<file path="src/rtl/cpu_clk_pkg.sv">
// Shared mode encodings, FSM state type and decode helper for the CPU clock controller.
// Optional cycle counter enabled by defining CPU_CLK_CNT_EN.
package cpu_clk_pkg;

   localparam logic [1:0] MODE_HALT     = 2'b00;
   localparam logic [1:0] MODE_RUN      = 2'b01;
   localparam logic [1:0] MODE_STEP     = 2'b10;
   localparam logic [1:0] MODE_HALT_ALT = 2'b11;

   localparam int unsigned SYNC_STAGES = 2;
   localparam int unsigned CYC_CNT_W   = 32;

   typedef enum logic [1:0] {
      HALT = 2'd0,
      RUN  = 2'd1,
      STEP = 2'd2
   } state_t;

   // Both halt encodings collapse to HALT.
   function automatic state_t mode_decode(input logic [1:0] mode);
      state_t st;
      case (mode)
         MODE_RUN:  st = RUN;
         MODE_STEP: st = STEP;
         default:   st = HALT;
      endcase
      return st;
   endfunction

endpackage

</file>
<file path="src/rtl/btn_debounce.sv">
// Two-flop synchroniser followed by a stability counter: btn_db toggles once the
// synchronised button has disagreed with it for DB_CYCLES consecutive cycles.
module btn_debounce
   import cpu_clk_pkg::*;
#(
   parameter int unsigned DB_CYCLES = 1000
) (
   input  logic clk_in,
   input  logic rst,
   input  logic btn,
   output logic btn_db
);

   localparam int unsigned     CNT_W    = (DB_CYCLES > 1) ? $clog2(DB_CYCLES) : 1;
   localparam logic [CNT_W-1:0] CNT_LAST = CNT_W'(DB_CYCLES - 1);

   logic [SYNC_STAGES-1:0] sync_q;
   logic [CNT_W-1:0]       cnt_q;
   logic                   btn_s;

   assign btn_s = sync_q[SYNC_STAGES-1];

   // Any cycle of agreement restarts the stability window.
   always_ff @(posedge clk_in) begin
      if (rst) begin
         sync_q <= '0;
         cnt_q  <= '0;
         btn_db <= 1'b0;
      end else begin
         sync_q <= {sync_q[SYNC_STAGES-2:0], btn};
         if (btn_s == btn_db) begin
            cnt_q <= '0;
         end else if (cnt_q == CNT_LAST) begin
            cnt_q  <= '0;
            btn_db <= ~btn_db;
         end else begin
            cnt_q <= cnt_q + CNT_W'(1);
         end
      end
   end

endmodule

</file>
<file path="src/rtl/cpu_clk_ctrl.sv">
// CPU clock-enable generator: halt, free-running divided clock, or single step
// from a debounced button. Define CPU_CLK_CNT_EN to add the cyc_cnt pulse counter.
module cpu_clk_ctrl
   import cpu_clk_pkg::*;
#(
   parameter int unsigned DIV_W     = 16,
   parameter int unsigned DB_CYCLES = 1000
) (
   input  logic             clk_in,
   input  logic             rst,
   input  logic [1:0]       mode,
   input  logic [DIV_W-1:0] div,
   input  logic             btn,
   output logic             btn_db,
   output logic             cpu_en
`ifdef CPU_CLK_CNT_EN
   ,
   output logic [CYC_CNT_W-1:0] cyc_cnt
`endif
);

   state_t           state_q, state_d;
   logic [DIV_W-1:0] div_cnt_q, div_cnt_d;
   logic             btn_db_q;
   logic             cpu_en_d;
   logic             div_term;
   logic             step_rise;

   btn_debounce #(
      .DB_CYCLES (DB_CYCLES)
   ) u_btn_debounce (
      .clk_in (clk_in),
      .rst    (rst),
      .btn    (btn),
      .btn_db (btn_db)
   );

   // >= so a divisor lowered below the running count still terminates at once.
   assign div_term  = (div_cnt_q >= div);
   assign step_rise = btn_db & ~btn_db_q;

   // Pulses are only issued when the state is unchanged across the edge.
   always_comb begin
      state_d   = mode_decode(mode);
      div_cnt_d = '0;
      cpu_en_d  = 1'b0;
      case (state_q)
         RUN: begin
            div_cnt_d = div_term ? '0 : div_cnt_q + DIV_W'(1);
            cpu_en_d  = div_term && (state_d == RUN);
         end
         STEP: begin
            cpu_en_d = step_rise && (state_d == STEP);
         end
         default: ;
      endcase
   end

   // btn_db_q tracks in every state so edges seen outside STEP are consumed.
   always_ff @(posedge clk_in) begin
      if (rst) begin
         state_q   <= HALT;
         div_cnt_q <= '0;
         btn_db_q  <= 1'b0;
         cpu_en    <= 1'b0;
      end else begin
         state_q   <= state_d;
         div_cnt_q <= div_cnt_d;
         btn_db_q  <= btn_db;
         cpu_en    <= cpu_en_d;
      end
   end

`ifdef CPU_CLK_CNT_EN
   always_ff @(posedge clk_in) begin
      if (rst) begin
         cyc_cnt <= '0;
      end else if (cpu_en_d) begin
         cyc_cnt <= cyc_cnt + CYC_CNT_W'(1);
      end
   end
`endif

endmodule

</file>
<file path="config.mk">
export PLATFORM = ihp-sg13g2
export DESIGN_NAME = cpu_clk_ctrl
export DESIGN_NICKNAME = d
export VERILOG_FILES = /design/src/rtl/cpu_clk_pkg.sv /design/src/rtl/btn_debounce.sv /design/src/rtl/cpu_clk_ctrl.sv
export SDC_FILE = /design/constraint.sdc
export NUM_CORES = 1
export LEC_CHECK = 0
export BUFFER_PORTS_ARGS = -buffer_cell sg13g2_buf_2
export CORE_UTILIZATION = 50
export CTS_CLUSTER_SIZE = 4
export DETAILED_ROUTE_END_ITERATION = 8
export PLACE_DENSITY = 0.71
export SETUP_SLACK_MARGIN = 0.05
export SLEW_MARGIN = 25
export SYNTH_ARGS = -nofsm -noshare
export SYNTH_HDL_FRONTEND = slang
export SYNTH_SLANG_ARGS = --single-unit
</file>
<file path="constraint.sdc">
create_clock -name clk_in -period 1.9 [get_ports clk_in]
set_input_delay 0.095 -clock clk_in [delete_from_list [all_inputs] [get_ports clk_in]]
set_output_delay 0.095 -clock clk_in [all_outputs]
set_load 0.01 [all_outputs]
</file>
<file path="ihp-sg13g2_excerpts/config.mk">
# Some lines of ihp-sg13g2/config.mk
# The design's config.mk overrides what is set with ?=.
export DONT_USE_CELLS += \
sg13g2_lgcp_1 \
sg13g2_sighold \
sg13g2_slgcp_1 \
sg13g2_dfrbp_2
export IO_PLACER_V ?= Metal2
export IO_PLACER_H ?= Metal3
export CORE_MARGIN ?= 17.5
export PLACE_DENSITY ?= 0.65
export MIN_ROUTING_LAYER    ?= Metal2
export MAX_ROUTING_LAYER    ?= Metal5
</file>
<file path="ihp-sg13g2_excerpts/tech.lef">
# Some lines of ihp-sg13g2/lef/sg13g2_tech.lef
LAYER Metal1
  TYPE ROUTING ;
  DIRECTION HORIZONTAL ;
  PITCH 0.42 ;
  WIDTH 0.16 ;
END Metal1
LAYER Metal2
  TYPE ROUTING ;
  DIRECTION VERTICAL ;
  PITCH 0.48 ;
  WIDTH 0.20 ;
END Metal2
LAYER Metal3
  TYPE ROUTING ;
  DIRECTION HORIZONTAL ;
  PITCH 0.42 ;
  WIDTH 0.20 ;
END Metal3
LAYER Metal4
  TYPE ROUTING ;
  DIRECTION VERTICAL ;
  PITCH 0.48 ;
  WIDTH 0.20 ;
END Metal4
LAYER Metal5
  TYPE ROUTING ;
  DIRECTION HORIZONTAL ;
  PITCH 0.42 ;
  WIDTH 0.20 ;
END Metal5
# Some lines of ihp-sg13g2/lef/sg13g2_stdcell.lef
SITE CoreSite
  CLASS CORE ;
  SIZE 0.48 BY 3.78 ;
END CoreSite
</file>
<file path="ihp-sg13g2_excerpts/setRC.tcl">
# Some lines of ihp-sg13g2/setRC.tcl
# Resistance in kohm and capacitance in pF, per um of wire. Final timing uses extracted values instead.
set_layer_rc -layer Metal2 -resistance 2.53519E-03 -capacitance 1.69121E-04
set_layer_rc -layer Metal3 -resistance 1.54329E-03 -capacitance 1.82832E-04
set_layer_rc -layer Metal4 -resistance 6.31424E-04 -capacitance 1.66454E-04
set_layer_rc -layer Metal5 -resistance 6.84051E-04 -capacitance 8.57431E-05
set_wire_rc -signal -resistance 2.07259E-03 -capacitance 1.73072E-04
set_wire_rc -clock -resistance 2.48603E-03 -capacitance 1.44812E-04
</file>
<file path="ihp-sg13g2_excerpts/cells.lib">
/* Parts of the Liberty data used for synthesis and timing (excerpt, values as in the source).
   Cells: for some kinds of gate, the type with the most total area after synthesis (run 1). It also
   covers part of the worst setup path after layout (run 1). Delay tables are given for some arcs of
   that path, cut to the rows and columns near its slews and loads. Of an arc's conditions, only
   those that set its delay on the path are kept. Further tables are examples, with their first few
   index points only. Other cells, attributes and tables are omitted. */
/* ihp-sg13g2/lib/sg13g2_stdcell_typ_1p20V_25C.lib */
library (sg13g2_stdcell_typ_1p20V_25C) {
  delay_model : table_lookup;
  capacitive_load_unit (1,pf);
  leakage_power_unit : "1pW";
  time_unit : "1ns";
  voltage_unit : "1V";
  input_threshold_pct_fall : 50;
  input_threshold_pct_rise : 50;
  nom_temperature : 25;
  nom_voltage : 1.2;
  output_threshold_pct_fall : 50;
  output_threshold_pct_rise : 50;
  slew_lower_threshold_pct_fall : 20;
  slew_lower_threshold_pct_rise : 20;
  slew_upper_threshold_pct_fall : 80;
  slew_upper_threshold_pct_rise : 80;
  operating_conditions (sg13g2_stdcell_typ_1p20V_25C) {
    process : 1;
    temperature : 25;
    voltage : 1.2;
  }
  lu_table_template (TIMING_DELAY_7x7ds1) {
    variable_1 : input_net_transition;
    variable_2 : total_output_net_capacitance;
  }
  power_lut_template (passive_POWER_7x1ds1) {
    variable_1 : input_transition_time;
  }
  cell (sg13g2_a21oi_1) {
    area : 9.072;
    cell_leakage_power : 114.477;
    pin (Y) {
      direction : "output";
      function : "!((A1*A2)+B1)";
      timing () {
        related_pin : "B1";
        timing_sense : negative_unate;
        timing_type : combinational;
        when : "(A1 * !A2)";
        cell_rise (TIMING_DELAY_7x7ds1) {
          index_1 ("0.0186, 0.0966");
          index_2 ("0.001, 0.0234, 0.039");
          values ( \
            "0.0442518, 0.177882, 0.26846", \
            "0.0714742, 0.213119, 0.303945" \
          );
        }
      }
    }
    pin (A1) {
      direction : "input";
      capacitance : 0.00301392;
      rise_capacitance : 0.00298592;
      fall_capacitance : 0.00304192;
    }
    pin (A2) {
      direction : "input";
      capacitance : 0.00304949;
      rise_capacitance : 0.00309582;
      fall_capacitance : 0.00300316;
    }
    pin (B1) {
      direction : "input";
      capacitance : 0.00287829;
      rise_capacitance : 0.0029488;
      fall_capacitance : 0.00280779;
    }
  }
  cell (sg13g2_dfrbpq_1) {
    area : 48.9888;
    cell_leakage_power : 510.516;
    pin (Q) {
      direction : "output";
      function : "IQ";
      timing () {
        related_pin : "CLK";
        timing_sense : non_unate;
        timing_type : rising_edge;
        cell_rise (TIMING_DELAY_7x7ds1) {
          index_1 ("0.0186, 0.0966");
          index_2 ("0.0234, 0.039");
          values ( \
            "0.221556, 0.264872", \
            "0.259702, 0.303134" \
          );
        }
      }
    }
    pin (CLK) {
      direction : "input";
      capacitance : 0.00276968;
      rise_capacitance : 0.00296935;
      fall_capacitance : 0.00253673;
      internal_power () {
        rise_power (passive_POWER_7x1ds1) {
          index_1 ("0.0186, 0.0966");
          values ( \
            "0.0110468, 0.0106605" \
          );
        }
      }
    }
    pin (D) {
      direction : "input";
      capacitance : 0.00141962;
      rise_capacitance : 0.00140953;
      fall_capacitance : 0.00142972;
    }
    pin (RESET_B) {
      direction : "input";
      capacitance : 0.00508666;
      rise_capacitance : 0.00509659;
      fall_capacitance : 0.00507838;
    }
    ff (IQ,IQN) {
      clear : "RESET_B'";
      clocked_on : "CLK";
      next_state : "D";
    }
  }
  cell (sg13g2_nand2_1) {
    area : 7.2576;
    pin (Y) {
      direction : "output";
      function : "!(A*B)";
      timing () {
        related_pin : "B";
        timing_sense : negative_unate;
        timing_type : combinational;
        cell_fall (TIMING_DELAY_7x7ds1) {
          index_1 ("0.0186, 0.0966");
          index_2 ("0.001, 0.0234, 0.039");
          values ( \
            "0.0350609, 0.128175, 0.191859", \
            "0.0596944, 0.16506, 0.229528" \
          );
        }
      }
    }
    pin (A) {
      direction : "input";
      capacitance : 0.00288593;
      rise_capacitance : 0.00292764;
      fall_capacitance : 0.00284422;
    }
    pin (B) {
      direction : "input";
      capacitance : 0.00297812;
      rise_capacitance : 0.00309603;
      fall_capacitance : 0.0028602;
    }
  }
  cell (sg13g2_nand2b_1) {
    area : 9.072;
    cell_leakage_power : 128.618;
    pin (Y) {
      direction : "output";
      function : "!(!A_N*B)";
    }
    pin (A_N) {
      direction : "input";
      capacitance : 0.00224218;
      rise_capacitance : 0.0022721;
      fall_capacitance : 0.00221226;
    }
    pin (B) {
      direction : "input";
      capacitance : 0.00302537;
      rise_capacitance : 0.00314371;
      fall_capacitance : 0.00290704;
    }
  }
  cell (sg13g2_nand4_1) {
    area : 10.8864;
    pin (Y) {
      direction : "output";
      function : "!(A*B*C*D)";
      timing () {
        related_pin : "A";
        timing_sense : negative_unate;
        timing_type : combinational;
        cell_fall (TIMING_DELAY_7x7ds1) {
          index_1 ("0.0966, 0.174, 0.3294");
          index_2 ("0.001, 0.0234");
          values ( \
            "0.0832838, 0.269501", \
            "0.101703, 0.302745", \
            "0.128065, 0.362824" \
          );
        }
      }
      timing () {
        related_pin : "C";
        timing_sense : negative_unate;
        timing_type : combinational;
        cell_fall (TIMING_DELAY_7x7ds1) {
          index_1 ("0.174, 0.3294");
          index_2 ("0.001, 0.0234, 0.039");
          values ( \
            "0.122763, 0.31317, 0.436788", \
            "0.149237, 0.359991, 0.487556" \
          );
        }
      }
    }
    pin (A) {
      direction : "input";
      capacitance : 0.00287103;
      rise_capacitance : 0.00290247;
      fall_capacitance : 0.00283958;
    }
    pin (B) {
      direction : "input";
      capacitance : 0.00301034;
      rise_capacitance : 0.00310698;
      fall_capacitance : 0.00291369;
    }
    pin (C) {
      direction : "input";
      capacitance : 0.00302907;
      rise_capacitance : 0.00313842;
      fall_capacitance : 0.00291972;
    }
    pin (D) {
      direction : "input";
      capacitance : 0.00299934;
      rise_capacitance : 0.00312127;
      fall_capacitance : 0.00287742;
    }
  }
  cell (sg13g2_nor4_2) {
    area : 21.7728;
    pin (Y) {
      direction : "output";
      function : "!(A+B+C+D)";
      timing () {
        related_pin : "C";
        timing_sense : negative_unate;
        timing_type : combinational;
        cell_rise (TIMING_DELAY_7x7ds1) {
          index_1 ("0.174, 0.3294, 0.6408");
          index_2 ("0.001, 0.0468, 0.078");
          values ( \
            "0.13108, 0.416917, 0.602156", \
            "0.153907, 0.466131, 0.653109", \
            "0.184139, 0.555214, 0.753106" \
          );
        }
      }
    }
    pin (A) {
      direction : "input";
      capacitance : 0.00575888;
      rise_capacitance : 0.00569235;
      fall_capacitance : 0.0058254;
    }
    pin (B) {
      direction : "input";
      capacitance : 0.00571716;
      rise_capacitance : 0.00569981;
      fall_capacitance : 0.0057345;
    }
    pin (C) {
      direction : "input";
      capacitance : 0.00567206;
      rise_capacitance : 0.00570015;
      fall_capacitance : 0.00564397;
    }
    pin (D) {
      direction : "input";
      capacitance : 0.00553397;
      rise_capacitance : 0.00571868;
      fall_capacitance : 0.00534926;
    }
  }
  cell (sg13g2_xnor2_1) {
    area : 14.5152;
    cell_leakage_power : 194.767;
    pin (Y) {
      direction : "output";
      function : "!(A^B)";
      timing () {
        related_pin : "B";
        timing_sense : non_unate;
        timing_type : combinational;
        cell_rise (TIMING_DELAY_7x7ds1) {
          index_1 ("0.0966, 0.174");
          index_2 ("0.001, 0.0234, 0.039");
          values ( \
            "0.0754391, 0.216223, 0.306536", \
            "0.0931871, 0.250497, 0.341779" \
          );
        }
      }
    }
    pin (A) {
      direction : "input";
      capacitance : 0.00562179;
      rise_capacitance : 0.00565498;
      fall_capacitance : 0.0055886;
    }
    pin (B) {
      direction : "input";
      capacitance : 0.00508831;
      rise_capacitance : 0.00510961;
      fall_capacitance : 0.00506701;
    }
  }
}
</file>
### After elaboration in Yosys (flattened, before gate mapping)

Cells that the tools add are included.

* flip-flop bits (word level): 33
* bits of input ports: 21
* output and inout bits: 2
* word-level logic and storage cells: 30

* $add $sub $neg: 2
* $lt $le $gt $ge: 1
* eq/ne operators: 8
* mux-type cells: 2
* bitwise operators: 5
* reductions and logical operators: 5

Operators with widths (count)
* adder 16 x 1 -> 16 bit (second input constant): 1
* >= comparator 16 bit: 1
* adder 10 x 1 -> 10 bit (second input constant): 1
* equality test 10 bit (second input constant): 1
* equality test 2 x 1 -> 1 bit (second input constant): 3
* equality test 2 bit (second input constant): 3
* OR reduction 3 bit: 2
* inverter 1 bit: 4
* one-hot mux 2 bit (2 select lines): 1
* logical AND 1 bit: 2
* one-hot mux 1 bit (2 select lines): 1
* AND reduction 2 bit: 1
* AND 1 bit: 1
* equality test 1 bit: 1

### Depth between registers and ports, before layout

Gate-level depths: netlist (run 1).

* depth after elaboration: 5
* mapped depth: 8
* mapped depth without buffers: 6

### Cells and area by module

From an unflattened synthesis (run 1), not the netlist that was laid out.

* cell total of the unflattened synthesis: 219
* area, all modules: 3431.0 um^2

Modules (own cells, without submodules)
* cpu_clk_ctrl: instances 1, cells each 145, area an instance 2213.5 um^2, seq. area each 979.8 um^2
* btn_debounce: instances 1, cells each 74, area an instance 1217.5 um^2, seq. area each 636.9 um^2

### Least setup slack after synthesis (run 1)

No wires, ideal clock.

* path kind: register to register
* start point: reg div_cnt_q[2]
* end point: reg div_cnt_q[13]
* setup time: 0.122 ns
* data arrival time: 1.122 ns
* required time: 1.778 ns
* slack: 0.656 ns
* stages on the path, launching flop included: 7
* buffers on the path: 0
* clock period less this slack: 1.244 ns
* cells stage by stage: dfrbpq_1 nand4_1 nor4_2 nand4_1 xor2_1 nand2b_1 a21oi_2

* cells in the longest elaborated chain, start to end: 2
* elaborated cells on any way between the ends: 3
* those cells by class: add/sub: 1; order compare: 1; reduce/logical: 1

Ends and longest elaborated chain
* from (decl): RTL line cpu_clk_ctrl.sv:23 `logic [DIV_W-1:0] div_cnt_q, div_cnt_d;`
* from (signal assigned): RTL line cpu_clk_ctrl.sv:68 `div_cnt_q <= div_cnt_d;`
* >= comparator 16 bit: RTL line cpu_clk_ctrl.sv:39 `assign div_term = (div_cnt_q >= div);`
* OR reduction 3 bit (no line)

Several ways; a longest one is shown, not always the timed one.
A chain may end at the register's enable or synchronous reset.

### Worst setup path after layout (run 1)

* start point: reg div_cnt_q[0]
* end point: reg div_cnt_q[14]

The elaborated chain is that of the path after synthesis.

### Cells and area after synthesis (run 1), for the excerpt's cell types

Cells by type
* dfrbpq_1: count 33, total area 1616.6 um^2
* xnor2_1: count 17, total area 246.8 um^2
* a21oi_1: count 22, total area 199.6 um^2
* nand2b_1: count 16, total area 145.2 um^2
* nand2_1: count 19, total area 137.9 um^2
* nand4_1: count 8, total area 87.1 um^2
* nor4_2: count 1, total area 21.8 um^2
* other types (23): count 98, total area 908.9 um^2
* total: count 214, total area 3363.8 um^2

### Worst setup path after layout (run 1), arc by arc

Loads are pin plus wire capacitance. Wire resistance can move a delay away from a plain table lookup.

* path kind: register to register
* launch clock arrival: 0.2230 ns

Arcs
* dfrbpq_1: timing arc CLK->Q, edge in and out rise->rise, input wire delay 0.0000 ns, input transition 0.0436 ns, load 0.0239 pF, arc delay 0.2350 ns
* nand4_1: timing arc A->Y, edge in and out rise->fall, input wire delay 0.0002 ns, input transition 0.1029 ns, load 0.0222 pF, arc delay 0.2620 ns
* nor4_2: timing arc C->Y, edge in and out fall->rise, input wire delay 0.0004 ns, input transition 0.2709 ns, load 0.0262 pF, arc delay 0.3111 ns
* nand4_1: timing arc C->Y, edge in and out rise->fall, input wire delay 0.0004 ns, input transition 0.2858 ns, load 0.0108 pF, arc delay 0.2312 ns
* xnor2_1: timing arc B->Y, edge in and out fall->rise, input wire delay 0.0001 ns, input transition 0.1681 ns, load 0.0037 pF, arc delay 0.1108 ns
* nand2_1: timing arc B->Y, edge in and out rise->fall, input wire delay 0.0000 ns, input transition 0.0842 ns, load 0.0042 pF, arc delay 0.0707 ns
* a21oi_1: timing arc B1->Y, edge in and out fall->rise, input wire delay 0.0000 ns, input transition 0.0596 ns, load 0.0020 pF, arc delay 0.0649 ns

* data arrival time: 1.5097 ns
* required time: 1.9964 ns
* slack: 0.4867 ns

==> run metrics, run 1 <==
slowest CP cell=nor4_2; Iter 0 DRT Violations=between 50 and 60; Detail Route Antenna Nets=0; Ant. Diodes=0; global-route usage over all layers=0.0579; drt drc=0; Max-cap violations=0; Via density=~5.2; vias in the first global route=approximately 1600; DRT Pass-1 Iters=5; post-synth cell types=30; largest net degree at the start of global routing=9; number of CTS-inserted buffers=9; hold crit path type=input pin to register; die area=~14000 um2; Setup Skew=0.00758 ns; FF/Latch Area=between 1500 and 2000 um2; Max Freq=roughly 710 MHz; crit path kind=register to register; Area Growth Syn to Fin=19.1%; GRT Residual Overflow=0; sequential area share after synthesis=0.481; dpl hpwl=approximately 4.1 mm; CP Max Fanout=6; register bit total from synthesis=33; Worst Setup Start Kind=register; IO buf count=22; max-fanout violation count=0; number of warnings issued by yosys=1; final setup vio count=0; CTS clk-pin slew, worst paths=approximately 0.04 ns; # H-tree levels=3; RSZ-0062 raised after global routing=false; Post-Layout Inst Area=around 4000 um2; fin util=0.619; cts repair resizes=0; GP Congestion=about 0.47; status=finished clean; Final Max Slew Viols=0; Post-Syn Instances=214; post-synthesis xor/xnor area fraction=0.104; Clock Latency Late Sink=around 0.22 ns; CP endpoint kind=register; row count=21; Slew HR=0.853; post-synthesis compound-gate area fraction=0.107; measured slew at the worst slew-check pin=between 0.3 and 0.4 ns; Nets=304; Metal3 wire length=approximately 2.4 mm; CP Data Arrival Time=around 1.5 ns; I/O pin cnt=23; simple-gate area share of the yosys netlist=0.268; Post-Route WL=5.30 mm; buffers from clock root to sink, at most=2; Hold Fails Final Rpt=0; peak supply drop=about 3.1 mV; mux share of post-synthesis cell area=0.00539; Worst path most repeated cell=nand4_1; final cell count without fillers=about 290; die width=117 um; CTS Root Cell=buf_4; synthesized cell area=roughly 3400 um2; Fillers=361; Metal4 wire len=between 20 and 30 um; placed cell count=270; clock sink total=33; Req. time, crit path=roughly 2.0 ns; DRT Metal2 WL=slightly below 3 mm; wire per inst=~18 um; fraction of layout cells with a size suffix above 1=0.122; Post-Place Setup Slack=0.491 ns; crit path time final=between 1 and 1.5 ns; worst path cell trace=nand4_1, nor4_2, nand4_1, xnor2_1, nand2_1, a21oi_1; final worst slack=0.487 ns; TritonCTS clock tree=done; setup_tns=0 ns; antenna violations before repair=0; main combinational cell family by area after synthesis=simple AND/OR/NAND/NOR gates; Die H=117 um; fin crit share=0.744; Placement Cell Area=approximately 3800 um2; area taken by multi-input logic gates=approximately 1600 um2; PwrDens=338 nW/um2; first-pass GRT wire length=between 8 and 9 mm; Tapcells=0; Starting Density=0.519; via count=roughly 1500; syn_area_per_cell=about 16 um2; Placeable Area=6480 um2; static leakage=~0.17 uW; Crit path largest cell delay=roughly 0.31 ns
registers in the layout, summed over array words and instances, names as in the netlist:
signal,flops
btn_db_q,1
cpu_en,1
div_cnt_q,16
state_q,2
u_btn_debounce.btn_db,1
u_btn_debounce.cnt_q,10
u_btn_debounce.sync_q,2
layout by cell type, fill, tap and decap left out, types with 8 or more instances in the layout:
| master | instances |
|---|---|
| o21ai_1 | 11 |
| a21oi_1 | 22 |
| xnor2_1 | 17 |
| nor2b_1 | 16 |
| nor2_1 | 17 |
| buf_2 | 22 |
| nand4_1 | 8 |
| buf_1 | 8 |
| buf_4 | 9 |
| dfrbpq_1 | 33 |
| inv_1 | 19 |
| tiehi | 33 |
| nand2b_1 | 16 |
| nand2_1 | 19 |
report_power, final:
group	switching, uW	total, uW	internal (uW)
Sequential	1.72	945	943
Clock	174	358	184
Combinational	27.8	51.9	24.1
Total	203	1350	1150
critical path, delay by kind of cell, from the launching register on:
family / cells / cell delay, ns
simple gates: 4 / 0.87
xor+xnor: 1 / 0.11
compound gates: 1 / 0.06
flops: 1 / 0.23
Yosys cell counts:
library cell / number / area share
inv_1: 12 / 0.019
and3_1: 1 / 0.0038
nor3_1: 2 / 0.0054
mux2_1: 1 / 0.0054
or2_1: 1 / 0.0027
nand3b_1: 2 / 0.0076
nor2_1: 17 / 0.037
and3_2: 1 / 0.0038
nor3_2: 1 / 0.0049
xor2_1: 7 / 0.030
o21ai_1: 11 / 0.030
nor2b_1: 16 / 0.043
nand2_1: 19 / 0.041
and4_1: 2 / 0.0086
nor4_1: 2 / 0.0065
tiehi: 1 / 0.0022
a21oi_2: 1 / 0.0043
nand4_1: 8 / 0.026
nand3_1: 7 / 0.019
xnor2_1: 17 / 0.073
a21o_1: 2 / 0.0076
buf_1: 4 / 0.0086
nor4_2: 1 / 0.0065
nand2b_1: 16 / 0.043
dfrbpq_1: 33 / 0.48
a21oi_1: 22 / 0.059
and2_1: 2 / 0.0054
a22oi_1: 2 / 0.0065
or3_1: 1 / 0.0038
buf_2: 2 / 0.0054
kinds of logic after synthesis:
| family | count (synthesis) |
|---|---|
| multiplexers | 1 |
| AND/OR/NAND/NOR | 99 |
| XOR/XNOR | 24 |
| other | 1 |
| buffers and inverters | 18 |
| AO/OA/AOI/OAI | 38 |
| flip-flops | 33 |
timing repair:
item | CTS | global route
setup buffers | 0 | 0
setup endpoints to repair | 0 | 0
hold endpoints to repair | 0 | 2
hold buffers | 0 | 2
per-layer routing:
| metal | global-route usage | up-vias | share of wire |
|---|---|---|---|
| Metal1 | - | 853 | - |
| Metal2 | 0.147 | 649 | 0.55 |
| Metal3 | 0.0920 | 8 | 0.45 |
| Metal4 | 0 | 0 | 0.0049 |
| Metal5 | 0 | - | 0 |
cell type report:
class	count	share of cell area
tie cells	33	0.0598
clock inverters	7	0.00951
inverters	12	0.0163
clock buffers	9	0.0326
multi-input cells	162	0.406
repair buffers	32	0.0724
flip-flops and latches	33	0.403
per-stage QoR:
step           hold WS (ns)  power, uW
2_1_floorplan         0.158        982
3_3_place_gp          0.233       1000
3_5_place_dp          0.234       1000
4_1_cts             0.00157       1360
5_1_grt             0.00109       1400
6_report            0.00812       1350
path summary, 6_finish.rpt:
kind                            start                  endpoint  slack, ns  depth (start not counted)
max                      div_cnt_q[0]             div_cnt_q[14]       0.49                          6
min                               rst  u_btn_debounce.sync_q[0]      0.008                          2
max reg2reg              div_cnt_q[0]             div_cnt_q[14]       0.49                          6
min reg2reg  u_btn_debounce.sync_q[0]  u_btn_debounce.sync_q[1]       0.26                          1
(Power assumes the default switching activity.)
==> run 2: changes to the inputs <==
Clock period 1.9 ns to 1.5 ns, I/O delays scaled along.
==> run 2 against run 1 <==
  * Combinational power rose by 32%
  * Clock power is 25% higher
  * Hold slack better by 0.25 ns
  * Fmax up 8.6%
  * First-iteration DRC count is 3.4% lower
  * Largest cell class unchanged
  * Final cell count is 1.7% higher
  * Sequential power is 27% higher
  * Critical path type unchanged
  * Die area is the same
  * Clock-buffer cell count is the same
  * Highest routed layer unchanged
==> run metrics, run 2 (synthesized netlist as in run 1, its figures left out) <==
status=finished clean; Critical Path Source=div_cnt_q[4]; TritonCTS clock tree=done; number of CTS-inserted buffers=9 (unchanged); DRT Metal2 WL=2.87 mm (-1.2%); Placement Cell Area=3830 um2 (+0.57%); setup_tns=0 ns (unchanged); Starting Density=0.519 (unchanged); Worst Setup Start Kind=register; Nets=309 (+1.6%); I/O pin cnt=23 (unchanged); crit path time final=1.30 ns (-0.112 ns); Post-Place Setup Slack=0.219 ns (-0.271 ns); Via density=5.15 (-1.8%); Ant. Diodes=0 (unchanged); Clock Latency Late Sink=0.22 ns (about the same); Metal4 wire len=55 um (+110%); drt drc=0 (unchanged); Slew HR=0.877 (+0.0247); Worst Hold Path Cells=1 (-1); buffers from clock root to sink, at most=2 (unchanged); Critical R2R Launch=div_cnt_q[4]; Max Freq=769 MHz (+8.6%); fraction of layout cells with a size suffix above 1=0.123 (+0.00134); Post-Route WL=5.24 mm (-1.1%); final setup vio count=0 (unchanged); crit path kind=register to register; vias in the first global route=1583 (-0.81%); IO buf count=22 (unchanged); Iter 0 DRT Violations=57 (-3.4%); largest net degree at the start of global routing=9 (unchanged); worst path cell trace=nor2b_1, nor4_1, a22oi_1, and4_1, a21o_1, buf_1, a21oi_1; Max-cap violations=0 (unchanged); peak supply drop=3.39 mV (+11%); Regs by FF count=div_cnt_q: 16 flops, u_btn_debounce.cnt_q: 10 flops; slowest CP cell=dfrbpq_1; die area=13700 um2 (unchanged); most flop-heavy register=div_cnt_q; Final Max Slew Viols=0 (unchanged); Req. time, crit path=1.60 ns (-0.40 ns); Fillers=358 (-0.83%); static leakage=0.164 uW (-2.7%); wire per inst=17.9 um (-2.8%); Metal3 wire length=2.31 mm (-2.2%); first-pass GRT wire length=8.70 mm (-1.9%); most frequent cells in the layout=33 x dfrbpq_1, 33 x tiehi, 22 x a21oi_1, 22 x buf_2; fin crit share=0.867 (+0.124); CTS clk-pin slew, worst paths=0.04 ns (about the same); Largest delay share family, worst path=simple AND/OR/NAND/NOR gates; GP Congestion=0.472 (+0.26%); RSZ-0062 raised after global routing=false; CP Depth=7 (+1); final worst slack=0.199 ns (-0.288 ns); Final Total Pwr=1710 uW (+26%); antenna violations before repair=0 (unchanged); Tapcells=0 (unchanged); measured slew at the worst slew-check pin=0.307 ns (-0.0619 ns); Post-Layout Inst Area=4070 um2 (+1.5%); Detail Route Antenna Nets=0 (unchanged); row count=21 (unchanged); Placeable Area=6480 um2 (unchanged); via count=1508 (-0.13%); max-fanout violation count=0 (unchanged); # H-tree levels=3 (unchanged); worst hold path startpoint=u_btn_debounce.sync_q[0]; global-route usage over all layers=0.0571 (-0.000820); Crit path largest cell delay=0.24 ns (-0.07 ns); hold crit path type=register to register; CP Max Fanout=7 (+1); crit path buf inv count=1 (+1); CTS Root Cell=buf_4; Die H=117 um (unchanged); Area Growth Syn to Fin=21.0%; Setup Skew=0.00305 ns (-0.00453 ns); max FFs per register=16 (unchanged); GRT Residual Overflow=0 (unchanged); DRT Pass-1 Iters=4 (-1); CP Data Arrival Time=1.40 ns (-0.11 ns); clock sink total=33 (unchanged); dpl hpwl=4.10 mm (+0.24%); CP endpoint kind=register; die width=117 um (unchanged); fin util=0.628 (+0.00952); Hold Fails Final Rpt=0 (unchanged); PwrDens=421 nW/um2 (+25%); Worst Reg-to-Reg Cells=7 (+1)
run 2: cell types whose count changed in the layout (fill, tap and decap cells not counted):
cell	before	now
buf_1	8	10
buf_4	9	10
dlygate4sd3_1	2	4
run 2: worst register-to-register path: stages, from the launching register on:
cell      delay (ns)
dfrbpq_1        0.24
nor2b_1         0.10
nor4_1          0.22
a22oi_1         0.13
and4_1          0.11
a21o_1          0.18
buf_1           0.12
a21oi_1         0.08
run 2: stage by stage:
step	cells	hold slack (ns)
floorplan	246	0.138
global placement	272	0.214
detailed placement	272	0.215
CTS	292	0.263
global route	293	0.269
finish	293	0.262
run 2: repair_timing:
item / 4_1_cts / 5_1_grt
setup buffers: 0 / 1
endpoints found under the hold margin: 3 / 0
resized for setup: 0 / 0
hold buffers: 4 / 0
endpoints found under the setup margin: 0 / 3
run 2: power breakdown:
part	internal (uW)	switching, uW
Combinational	33.3	35.2
Sequential	1190	2.25
Clock	233	214
Total	1460	252
run 2: path summary, 6_finish.rpt:
path,endpoint,slack [ns]
worst min register to register,u_btn_debounce.sync_q[1],0.26
worst min-delay path,u_btn_debounce.sync_q[1],0.26
worst max-delay path,div_cnt_q[3],0.20
worst max register to register,div_cnt_q[3],0.20
run 2: metal layers:
layer	GRT usage	vias to the layer above	share of wire
Metal5	0	-	0
Metal2	0.141	634	0.55
Metal4	0	0	0.011
Metal1	-	862	-
Metal3	0.0933	12	0.44
run 2: final cells by class:
type,count,area [um2],share of cell area
sequential,33,1620,0.397
clock inverter,7,38.1,0.00936
clock buffer,9,131,0.0321
tie,33,240,0.0588
multi-input combinational,162,1630,0.400
inverter,12,65.3,0.0160
timing repair buffer,37,352,0.0865
==> run 3: changes to the inputs <==
Settings changed: GPL_TIMING_DRIVEN set to 0.
==> run 3 against run 2 <==
  * Register-to-register slack worse by 0.03 ns
  * Sequential share of layout area is 0.70 points lower
  * Critical path type unchanged
  * Global-route usage is 0.25 points higher
  * Final area is 1.9% higher
  * Largest power group unchanged
==> run metrics, run 3 (synthesized netlist as in run 1, its figures left out) <==
Worst path most repeated cell=and4_1; GP Congestion=0.469 (-0.53%); fin crit share=0.888 (+0.0207); Sequential Power Share=0.699 (about the same); max FFs per register=16 (unchanged); Final Max Slew Viols=0 (unchanged); peak supply drop=3.29 mV (-2.9%); Detail Route Antenna Nets=0 (unchanged); antenna violations before repair=0 (unchanged); slowest CP cell=dfrbpq_2; final cell count without fillers=298 (+1.7%); Max Freq=751 MHz (-2.3%); crit path kind=register to register; CP Data Arrival Time=1.43 ns (+0.03 ns); Iter 0 DRT Violations=86 (+51%); GRT Residual Overflow=0 (unchanged); Starting Density=0.519 (unchanged); Max-cap violations=0 (unchanged); Post-Route WL=5.48 mm (+4.7%); max-fanout violation count=0 (unchanged); final setup vio count=0 (unchanged); Comb pwr share=0.041 (about the same); Fillers=350 (-2.2%); Placeable Area=6480 um2 (unchanged); buffers from clock root to sink, at most=2 (unchanged); Nets=314 (+1.6%); Die H=117 um (unchanged); Crit path largest cell delay=0.20 ns (-0.04 ns); most flop-heavy register=div_cnt_q; most frequent cells in the layout=33 x tiehi, 32 x dfrbpq_1, 23 x buf_2; Net Sw Frac=0.146 (-0.00118); vias in the first global route=1639 (+3.5%); placed cell count=272 (unchanged); global-route usage over all layers=0.0596 (+0.00253); die width=117 um (unchanged); PwrDens=413 nW/um2 (-2.0%); measured slew at the worst slew-check pin=0.211 ns (-0.0964 ns); first-pass GRT wire length=9.07 mm (+4.2%); TritonCTS clock tree=done; wire per inst=18.4 um (+3.0%); CTS Root Cell=buf_4; hold crit path type=register to register; setup_tns=0 ns (unchanged); drt drc=0 (unchanged); most common cell after layout, fill and taps aside=tiehi; Reg2Reg Setup Slack=0.17 ns (-0.03 ns); Worst Setup Start Kind=register; RSZ-0062 raised after global routing=false; NetSw=250 uW (-0.90%); Setup Skew=0.00277 ns (-0.000277 ns); CTS clk-pin slew, worst paths=0.04 ns (about the same); fraction of layout cells with a size suffix above 1=0.141 (+0.0181); Slew HR=0.916 (+0.0384); Clock Latency Late Sink=0.22 ns (about the same); I/O pin cnt=23 (unchanged); area taken by multi-input logic gates=1640 um2 (+0.89%); Clock Power Share=0.259 (-0.002); Via density=5.11 (-0.70%); DRT Pass-1 Iters=4 (unchanged); Area Growth Syn to Fin=23.3%; worst path cell trace=nand2b_1, nor2b_1, and4_1, and4_1, a21o_1, buf_4, buf_2, buf_8, a21oi_1; # H-tree levels=3 (unchanged); Req. time, crit path=1.59 ns (about the same); CP endpoint kind=register; CP Max Fanout=8 (+1); die area=13700 um2 (unchanged); dpl hpwl=4.03 mm (-1.6%); via count=1523 (+0.99%); Hold Fails Final Rpt=0 (unchanged); clock sink total=33 (unchanged); static leakage=0.161 uW (-2.0%); Ant. Diodes=0 (unchanged); row count=21 (unchanged); IO buf count=21 (-4.5%); Power Internal=1460 uW (about the same); largest net degree at the start of global routing=9 (unchanged); Regs by FF count=div_cnt_q: 16 flops, u_btn_debounce.cnt_q: 10 flops; crit path time final=1.33 ns (+0.0311 ns); FF/Latch Area=1620 um2 (+0.11%); number of CTS-inserted buffers=9 (unchanged); Tapcells=0 (unchanged); status=finished clean
[run 3: repair_timing]
| action | in CTS | in global routing |
|---|---|---|
| endpoints found under the setup margin | 8 | 11 |
| pin swaps | 1 | 3 |
| cloned | 0 | 0 |
| hold buffers | 4 | 0 |
| gates resized for setup | 2 | 6 |
| hold endpoints to repair | 4 | 0 |
| setup buffers | 2 | 4 |
[run 3: through the flow]
step | area, um2 | power (uW) | utilization | hold WS [ns] | worst slack (ns)
after floorplan | 3600 | 1240 | - | 0.138 | 0.256
after global placement | 3790 | 1270 | 0.585 | 0.215 | 0.0562
after detailed placement | 3820 | 1270 | 0.590 | 0.217 | 0.0182
after CTS | 4080 | 1720 | 0.631 | 0.269 | 0.0772
after global routing | 4150 | 1780 | 0.640 | 0.278 | 0.0514
final | 4150 | 1710 | 0.640 | 0.266 | 0.168
[run 3: cell type report]
type / instances / share of cell area
buffer: 6 / 0.0131
clock buffer: 9 / 0.0315
clock inverter: 7 / 0.00919
inverter: 12 / 0.0157
multi-input combinational: 162 / 0.396
sequential: 33 / 0.390
tie: 33 / 0.0577
timing repair buffer: 36 / 0.0866
[run 3: worst max-delay path: cells and delay by family, from the launching register on]
kind | cells | cell delay, ns
compound gates | 2 | 0.17
simple gates | 4 | 0.53
buf+inv | 3 | 0.30
flops | 1 | 0.20
[run 3: final timing paths]
kind | startpoint | endpoint | cells past startpoint
max | div_cnt_q[9] | div_cnt_q[14] | 9
min | u_btn_debounce.sync_q[0] | u_btn_debounce.sync_q[1] | 1
max reg2reg | div_cnt_q[9] | div_cnt_q[14] | 9
min reg2reg | u_btn_debounce.sync_q[0] | u_btn_debounce.sync_q[1] | 1
[run 3: routing by layer]
| layer | global-route usage | up-vias | wire, um |
|---|---|---|---|
| Metal3 | 0.0990 | 13 | 2460 |
| Metal5 | 0 | - | 0 |
| Metal2 | 0.145 | 639 | 2950 |
| Metal4 | 0 | 0 | 73 |
| Metal1 | - | 871 | - |
[run 3: power by group through the flow]
stage / clock network (uW) / logic (uW) / registers (uW)
floorplan: 0 / 33.6 / 1210
global placement: 0 / 58.6 / 1210
detailed placement: 0 / 61.0 / 1210
CTS: 461 / 67.4 / 1200
global route: 500 / 79.2 / 1200
finish: 444 / 70.4 / 1200
